$ cat config.mk
export PLATFORM = ihp-sg13g2
export DESIGN_NAME = interrupt_sequencer_flat
export DESIGN_NICKNAME = d
export VERILOG_FILES = /design/src/rtl/interrupt_sequencer_pkg.sv /design/src/rtl/interrupt_sequencer_if.sv /design/src/rtl/interrupt_sequencer_sync.sv /design/src/rtl/interrupt_sequencer.sv /design/src/flat_wrapper.sv
export SDC_FILE = /design/constraint.sdc
export NUM_CORES = 1
export LEC_CHECK = 0
export ABC_AREA = 1
export BUFFER_PORTS_ARGS = -buffer_cell sg13g2_buf_2
export CAP_MARGIN = 20
export CELL_PAD_IN_SITES_DETAIL_PLACEMENT = 1
export CELL_PAD_IN_SITES_GLOBAL_PLACEMENT = 2
export CORE_MARGIN = 20
export CORE_UTILIZATION = 33
export CTS_BUF_LIST = sg13g2_buf_8
export DETAILED_ROUTE_END_ITERATION = 12
export GPL_ROUTABILITY_DRIVEN = 0
export HOLD_SLACK_MARGIN = 0.1
export PLACE_DENSITY = 0.93
export SYNTH_ARGS = -nofsm -noshare
export SYNTH_HDL_FRONTEND = slang
export SYNTH_SLANG_ARGS = --single-unit
$ cat constraint.sdc
create_clock -name I_clock -period 1.03 [get_ports I_clock]
set_input_delay 0.0515 -clock I_clock [delete_from_list [all_inputs] [get_ports I_clock]]
set_output_delay 0.0515 -clock I_clock [all_outputs]
set_load 0.005 [all_outputs]
$ cat src/rtl/interrupt_sequencer_pkg.sv
// Shared types, vector constants and helpers for the CPU interrupt sequencer.
package cpu_irq_pkg;

    typedef enum logic {IDLE, SEQ} irq_state_t;

    typedef enum logic [1:0] {SRC_RES, SRC_NMI, SRC_IRQ, SRC_BRK} irq_src_t;

    localparam logic [7:0] VEC_NMI = 8'hFA;
    localparam logic [7:0] VEC_RES = 8'hFC;
    localparam logic [7:0] VEC_IRQ = 8'hFE;

    localparam int IDX_RES = 0;
    localparam int IDX_NMI = 1;
    localparam int IDX_IRQ = 2;

    // Fixed priority RES > NMI > IRQ; with nothing pending the entry came from BRK.
    function automatic irq_src_t pick_source(input logic [2:0] pending);
        if (pending[IDX_RES]) return SRC_RES;
        if (pending[IDX_NMI]) return SRC_NMI;
        if (pending[IDX_IRQ]) return SRC_IRQ;
        return SRC_BRK;
    endfunction

    function automatic logic [7:0] vector_of(input irq_src_t src);
        case (src)
            SRC_NMI: return VEC_NMI;
            SRC_RES: return VEC_RES;
            default: return VEC_IRQ;
        endcase
    endfunction

endpackage

$ cat src/rtl/interrupt_sequencer_if.sv
// Pending-latch bus between the interrupt sequencer (master) and the 3-bit {IRQ,NMI,RES} sc_latch (slave).
interface interrupt_sequencer_if;

    logic [2:0] I_pending;
    logic [2:0] O_latch_set;
    logic [2:0] O_latch_clear;

    modport master (
        input  I_pending,
        output O_latch_set,
        output O_latch_clear
    );

    modport slave (
        output I_pending,
        input  O_latch_set,
        input  O_latch_clear
    );

endinterface

$ cat src/rtl/interrupt_sequencer_sync.sv
// pin_synchronizer: P_sync_stages-deep flop chain (minimum 2) for an async active-low pin; resets to idle-high.
module pin_synchronizer #(
    parameter int P_sync_stages = 2
) (
    input  logic I_clock,
    input  logic I_reset,
    input  logic I_pin,
    output logic O_sync
);

    logic [P_sync_stages-1:0] stages;

    always_ff @(posedge I_clock or negedge I_reset) begin
        if (!I_reset) begin
            stages <= '1;
        end else begin
            stages <= {stages[P_sync_stages-2:0], I_pin};
        end
    end

    assign O_sync = stages[P_sync_stages-1];

endmodule

$ cat src/rtl/interrupt_sequencer.sv
// Interrupt front end: pin sync, NMI edge detect, pending-latch set/clear and the 7-cycle BRK/IRQ/NMI/RES sequence.
// Optional NMI_HIJACK_EN: a late NMI may take over an IRQ/BRK sequence up to cycle 3.
module interrupt_sequencer
    import cpu_irq_pkg::*;
#(
    parameter int P_sync_stages = 2,
    parameter int P_seq_len     = 7
) (
    input  logic                  I_clock,
    input  logic                  I_reset,
    input  logic                  I_nmi_n,
    input  logic                  I_irq_n,
    input  logic                  I_ready,
    input  logic                  I_sync,
    input  logic                  I_brk,
    input  logic                  I_flag_i,
    interrupt_sequencer_if.master latch,
    output logic                  O_inject,
    output logic                  O_busy,
    output logic [2:0]            O_seq_cycle,
    output logic                  O_push_n,
    output logic                  O_b_flag,
    output logic                  O_set_i,
    output logic [7:0]            O_vector_lo
);

    localparam logic [2:0] SEQ_LAST = 3'(P_seq_len - 1);

    logic       nmi_sync;
    logic       irq_sync;
    logic       alive_q;
    logic       nmi_prev_q;
    logic [2:0] set_q;
    logic       clr_irq_q;
    logic [2:0] svc_clr;

    irq_state_t state_q, state_d;
    logic [2:0] cnt_q, cnt_d;
    irq_src_t   src_q, src_d;
    logic       brk_q, brk_d;

    pin_synchronizer #(.P_sync_stages(P_sync_stages)) u_nmi_sync (
        .I_clock (I_clock),
        .I_reset (I_reset),
        .I_pin   (I_nmi_n),
        .O_sync  (nmi_sync)
    );

    pin_synchronizer #(.P_sync_stages(P_sync_stages)) u_irq_sync (
        .I_clock (I_clock),
        .I_reset (I_reset),
        .I_pin   (I_irq_n),
        .O_sync  (irq_sync)
    );

    // Latch drive: RES on the first cycle out of reset, NMI on a falling edge, IRQ tracks the level.
    always_ff @(posedge I_clock or negedge I_reset) begin
        if (!I_reset) begin
            alive_q    <= 1'b0;
            nmi_prev_q <= 1'b1;
            set_q      <= '0;
            clr_irq_q  <= 1'b0;
        end else begin
            alive_q         <= 1'b1;
            nmi_prev_q      <= nmi_sync;
            set_q[IDX_RES]  <= ~alive_q;
            set_q[IDX_NMI]  <= nmi_prev_q & ~nmi_sync;
            set_q[IDX_IRQ]  <= ~irq_sync & ~I_flag_i;
            clr_irq_q       <= irq_sync;
        end
    end

    // A fresh set in the clear cycle wins, so a new request is never lost to the service acknowledge.
    always_comb begin
        svc_clr = '0;
        if (state_q == SEQ && cnt_q == SEQ_LAST && I_ready) begin
            case (src_q)
                SRC_RES: svc_clr[IDX_RES] = 1'b1;
                SRC_NMI: svc_clr[IDX_NMI] = 1'b1;
                SRC_IRQ: svc_clr[IDX_IRQ] = 1'b1;
                default: svc_clr = '0;
            endcase
        end
    end

    assign latch.O_latch_set   = set_q;
    assign latch.O_latch_clear = {clr_irq_q, 2'b00} | (svc_clr & ~set_q);

`ifdef NMI_HIJACK_EN
    logic nmi_pend_q;
    logic nmi_rise;

    always_ff @(posedge I_clock or negedge I_reset) begin
        if (!I_reset) begin
            nmi_pend_q <= 1'b0;
        end else begin
            nmi_pend_q <= latch.I_pending[IDX_NMI];
        end
    end

    assign nmi_rise = latch.I_pending[IDX_NMI] & ~nmi_pend_q;
`endif

    always_ff @(posedge I_clock or negedge I_reset) begin
        if (!I_reset) begin
            state_q <= IDLE;
            cnt_q   <= '0;
            src_q   <= SRC_RES;
            brk_q   <= 1'b0;
        end else begin
            state_q <= state_d;
            cnt_q   <= cnt_d;
            src_q   <= src_d;
            brk_q   <= brk_d;
        end
    end

    always_comb begin
        state_d     = state_q;
        cnt_d       = cnt_q;
        src_d       = src_q;
        brk_d       = brk_q;
        O_inject    = 1'b0;
        O_busy      = 1'b0;
        O_seq_cycle = cnt_q;
        O_push_n    = 1'b1;
        O_b_flag    = 1'b0;
        O_set_i     = 1'b0;
        O_vector_lo = VEC_IRQ;

        case (state_q)
            IDLE: begin
                if (alive_q && I_sync && I_ready && ((|latch.I_pending) || I_brk)) begin
                    O_inject = |latch.I_pending;
                    state_d  = SEQ;
                    cnt_d    = '0;
                    src_d    = pick_source(latch.I_pending);
                    brk_d    = ~(|latch.I_pending);
                end
            end
            SEQ: begin
                O_busy      = 1'b1;
                O_push_n    = ~((src_q != SRC_RES) && (cnt_q >= 3'd2) && (cnt_q <= 3'd4));
                O_b_flag    = brk_q;
                O_set_i     = (cnt_q == 3'd4) && I_ready;
                O_vector_lo = vector_of(src_q);
`ifdef NMI_HIJACK_EN
                // B is carried in brk_q, so a hijacked BRK still pushes B=1.
                if (nmi_rise && (src_q == SRC_IRQ || src_q == SRC_BRK) && cnt_q <= 3'd3) begin
                    src_d = SRC_NMI;
                end
`endif
                if (I_ready) begin
                    if (cnt_q == SEQ_LAST) begin
                        state_d = IDLE;
                        cnt_d   = '0;
                    end else begin
                        cnt_d = cnt_q + 3'd1;
                    end
                end
            end
            default: begin
                state_d = IDLE;
                cnt_d   = '0;
            end
        endcase
    end

endmodule

$ cat src/flat_wrapper.sv
// flat-port wrapper written by rule: the top's interface ports become plain ports
module interrupt_sequencer_flat import cpu_irq_pkg::*;
#(
    parameter int P_sync_stages = 2,
    parameter int P_seq_len     = 7
)
  (I_clock, I_reset, I_nmi_n, I_irq_n, I_ready, I_sync, I_brk, I_flag_i, O_inject, O_busy, O_seq_cycle, O_push_n, O_b_flag, O_set_i, O_vector_lo, latch_I_pending, latch_O_latch_set, latch_O_latch_clear);
  interrupt_sequencer_if latch_i ();
  input  logic I_clock;
  input  logic I_reset;
  input  logic I_nmi_n;
  input  logic I_irq_n;
  input  logic I_ready;
  input  logic I_sync;
  input  logic I_brk;
  input  logic I_flag_i;
  output logic O_inject;
  output logic O_busy;
  output logic [2:0] O_seq_cycle;
  output logic O_push_n;
  output logic O_b_flag;
  output logic O_set_i;
  output logic [7:0] O_vector_lo;
  input wire logic [$bits(latch_i.I_pending)-1:0] latch_I_pending;
  output wire logic [$bits(latch_i.O_latch_set)-1:0] latch_O_latch_set;
  output wire logic [$bits(latch_i.O_latch_clear)-1:0] latch_O_latch_clear;
  assign latch_i.I_pending = latch_I_pending;
  assign latch_O_latch_set = latch_i.O_latch_set;
  assign latch_O_latch_clear = latch_i.O_latch_clear;
  interrupt_sequencer #(.P_sync_stages(P_sync_stages), .P_seq_len(P_seq_len)) u_core (.I_clock(I_clock), .I_reset(I_reset), .I_nmi_n(I_nmi_n), .I_irq_n(I_irq_n), .I_ready(I_ready), .I_sync(I_sync), .I_brk(I_brk), .I_flag_i(I_flag_i), .latch(latch_i), .O_inject(O_inject), .O_busy(O_busy), .O_seq_cycle(O_seq_cycle), .O_push_n(O_push_n), .O_b_flag(O_b_flag), .O_set_i(O_set_i), .O_vector_lo(O_vector_lo));
endmodule
==> parameters.txt <==
Parameter                              Value

Routing
  Remaining design rule violation count ... 0
  Vias after detailed routing ... 679
  DR vias/cell ... 5.067
  Final routed wire length divided by cell count ... 23.93 um
  Length of the first detailed-routing pass in iterations ... 4
  Final routed wirelength across all metal layers ... 3.207 mm
  Remaining antenna violation count ... 0
  Starting DRC count in detailed routing ... 46

Flow run
  Max-capacitance violation count ... 0

Yosys
  Leading register cell type out of synthesis ... dfrbpq_1
  Top-area cell type share of the netlist area ... 57.74%
  Mux cell area share after synthesis ... 0%
  Portion of the post-synthesis area used by sequential elements ... 57.74%
  Cell area after technology mapping ... 0.001442 mm^2
  Compound-Gate Fraction of Synth Area ... 4.654%
  Synthesized instance count ... 94
  Combinational family with the most area after synthesis ... simple AND/OR/NAND/NOR gates
  Synthesized area divided by synthesized cell count ... 15.35 um^2
  Cells taking the most area after synthesis ... dfrbpq_1, nand2_1, nand3_1
  Count of state elements after synthesis ... 17
  Simple-gate area share of the yosys netlist ... 27.80%
  Ranking of synthesized cells by instance count ... nand2_1, dfrbpq_1, inv_1
  Cell with the most instances after synthesis ... nand2_1
  Most area-hungry cell type in the Yosys netlist ... dfrbpq_1
  Synth cell types ... 19
  Post-synthesis xor/xnor area fraction ... 0%
  YS warnings ... 1

Clock network
  Num Clock Sinks ... 17
  Maximum clock path buffer count ... 2
  Post-CTS setup buffer count ... 0
  Clock insertion delay at the later pin of the skew report ... 0.14 ns
  Number of buffers added by the clock tree synthesis step ... 5
  Clock transition at the registers of the reported paths ... 0.03 ns
  Clock tree from TritonCTS ... done
  Deepest level of the CTS H-tree ... 2
  Root Driver ... buf_8

Worst setup path
  Largest fanout on the critical path ... 5
  Kind of start point of the critical path ... register
  Kind of critical path ... reg -> out
  Worst EP required ... 0.98 ns
  Type of destination of the critical path ... output port
  Data arrival time at the worst-slack endpoint ... 0.89 ns

STA
  Pins over their fanout limit ... 0
  Total count of hold-check failures in the final report ... 0
  TNS Setup ... 0 ns
  Clock tree skew after final layout ... 0.002568 ns
  Worst setup slack after layout ... 0.08726 ns
  Min Clock Period, post-route ... 0.9427 ns
  Max Fclk ... 1061 MHz
  Transition at the pin with the smallest max-transition slack ... 0.2181 ns
  Setup violations, final ... 0
  Final clock period utilization by the worst path ... 91.53%
  Setup repair after global routing missed its margin ... false
  Final-report max-slew violation count ... 0
  Worst max-slew margin expressed relative to the limit ... 91.30%

Layout
  Ratio of cells with drive above 1 in the final layout ... 28.36%
  Area overhead of the layout relative to synthesis ... 31.45%
  ANT cells ... 0
  Number of nets at the end of the flow ... 144

Floorplanning
  Area inside the core boundary ... 0.003977 mm^2
  I/O pin count ... 33
  Die boundary height ... 106.1 um
  Initial Utilization ... 36.27%
  Die width ... 106.1 um
  Tapcell count ... 0
  Total Die Area ... 0.01126 mm^2
  Number of standard-cell rows in the floorplan ... 16

Global route
  Pin count of the biggest net entering global routing ... 9
  Vias in the first global route ... 735
  Number of antenna violations at the first check in global routing ... 0
  Global-route total usage across every layer ... 4.225%
  Global-route wire length before repair ... 4.831 mm
  Global-route congestion overflow total ... 0

Power
  Power per cell area ... 1141 mW/mm^2
  Leakage power figure ... 0.1242 uW
  Peak ir drop on the vdd network ... 10.02 mV

Outcome
  Outcome ... complete, no violations

Placed design
  Number of buffers inserted by port buffering ... 26
  Placement Setup Slack ... 0.2077 ns
  HPWL after detailed placement ... 2.402 mm

Worst hold path
  Classification of the worst-slack hold path ... in -> reg
==> registers in the layout, summed over array words and instances, names as in the netlist <==
| signal | count |
|---|---|
| u_core.nmi_prev_q | 1 |
| u_core.state_q | 1 |
| u_core.alive_q | 1 |
| u_core.brk_q | 1 |
| u_core.src_q | 2 |
| u_core.O_seq_cycle | 3 |
| u_core.u_nmi_sync.stages | 2 |
| u_core.latch.O_latch_set | 3 |
| u_core.u_irq_sync.stages | 2 |
| u_core.clr_irq_q | 1 |
==> power breakdown <==
part	internal, uW	switching [uW]
clock network	366	194
logic	208	265
registers	1050	81.5
==> cell type report <==
cell class	count	area [um^2]
multi-input cells	54	471.7
flip-flops and latches	17	832.8
inverters	15	83.46
repair buffers	33	323.0
clock inverters	3	16.33
clock buffers	5	117.9
tie cells	7	50.80
fillers	301	2081
==> metal layers <==
metal   routed length [um]  global-route usage, %  vias up
Metal3                1359                  6.221        2
Metal1                   -                      -      373
Metal4                  34                      0        0
Metal5                   0                      0        -
Metal2                1814                  11.36      304
==> placed cells by master, fill, tap and decap left out <==
| master | Yosys | layout |
|---|---|---|
| dlygate4sd3_1 | 0 | 4 |
| inv_2 | 1 | 1 |
| nand4_1 | 3 | 3 |
| nor3_1 | 5 | 5 |
| nand3_1 | 9 | 9 |
| tiehi | 1 | 6 |
| nor2b_1 | 1 | 1 |
| a21oi_1 | 4 | 4 |
| a21o_1 | 1 | 1 |
| o21ai_1 | 2 | 2 |
| nor2_2 | 1 | 2 |
| nand2_2 | 3 | 3 |
| tielo | 1 | 1 |
| nor2_1 | 5 | 4 |
| buf_8 | 0 | 5 |
| buf_1 | 6 | 3 |
| dfrbpq_1 | 17 | 17 |
| buf_2 | 0 | 26 |
| inv_1 | 14 | 17 |
| nand2_1 | 18 | 18 |
| nor2b_2 | 1 | 1 |
| nand2b_1 | 1 | 1 |
==> worst paths after layout <==
path / slack (ns) / from / depth (start not counted) / end
max: 0.09 / u_core.O_seq_cycle[0] / 6 / latch_O_latch_clear[0]
min: 0.11 / I_brk / 3 / u_core.brk_q
max reg2reg: 0.27 / u_core.alive_q / 5 / u_core.brk_q
min reg2reg: 0.19 / u_core.u_nmi_sync.stages[0] / 0 / u_core.u_nmi_sync.stages[1]
max in group asynchronous: 0.29 / I_reset / 3 / u_core.brk_q
min in group asynchronous: 0.46 / I_reset / 2 / u_core.latch.O_latch_set[1]
==> logic make-up (layout without fill, tap and decap cells) <==
| kind of cell | after synthesis | after routing |
|---|---|---|
| buf+inv | 21 | 56 |
| compound gates | 7 | 7 |
| flops | 17 | 17 |
| other cells | 2 | 7 |
| simple gates | 47 | 47 |
==> stage by stage <==
step                      power [uW]  utilization [%]  area (um^2)  hold WS, ns  std cells
after floorplan                 1374                -         1479       0.1023         99
after global placement          1582            42.56         1693       0.1592        122
after detailed placement        1597            42.56         1693       0.1606        122
after CTS                       2177            47.58         1892       0.1104        134
after global routing            2275            47.67         1896       0.1240        134
final                           2164            47.67         1896       0.1092        134
==> critical path, stage by stage (launching register included) <==
cell and delay (ns):
dfrbpq_1 0.22, inv_2 0.06, nand3_1 0.12, nor2_2 0.10
inv_1 0.06, nor3_1 0.09, buf_2 0.10
==> timing repair <==
| item | in CTS | in global routing |
|---|---|---|
| endpoints found under the hold margin | 4 | 0 |
| setup endpoints to repair | 0 | 2 |
| hold buffers | 4 | 0 |
| gates resized for setup | 0 | 1 |
(Power assumes the default switching activity.)
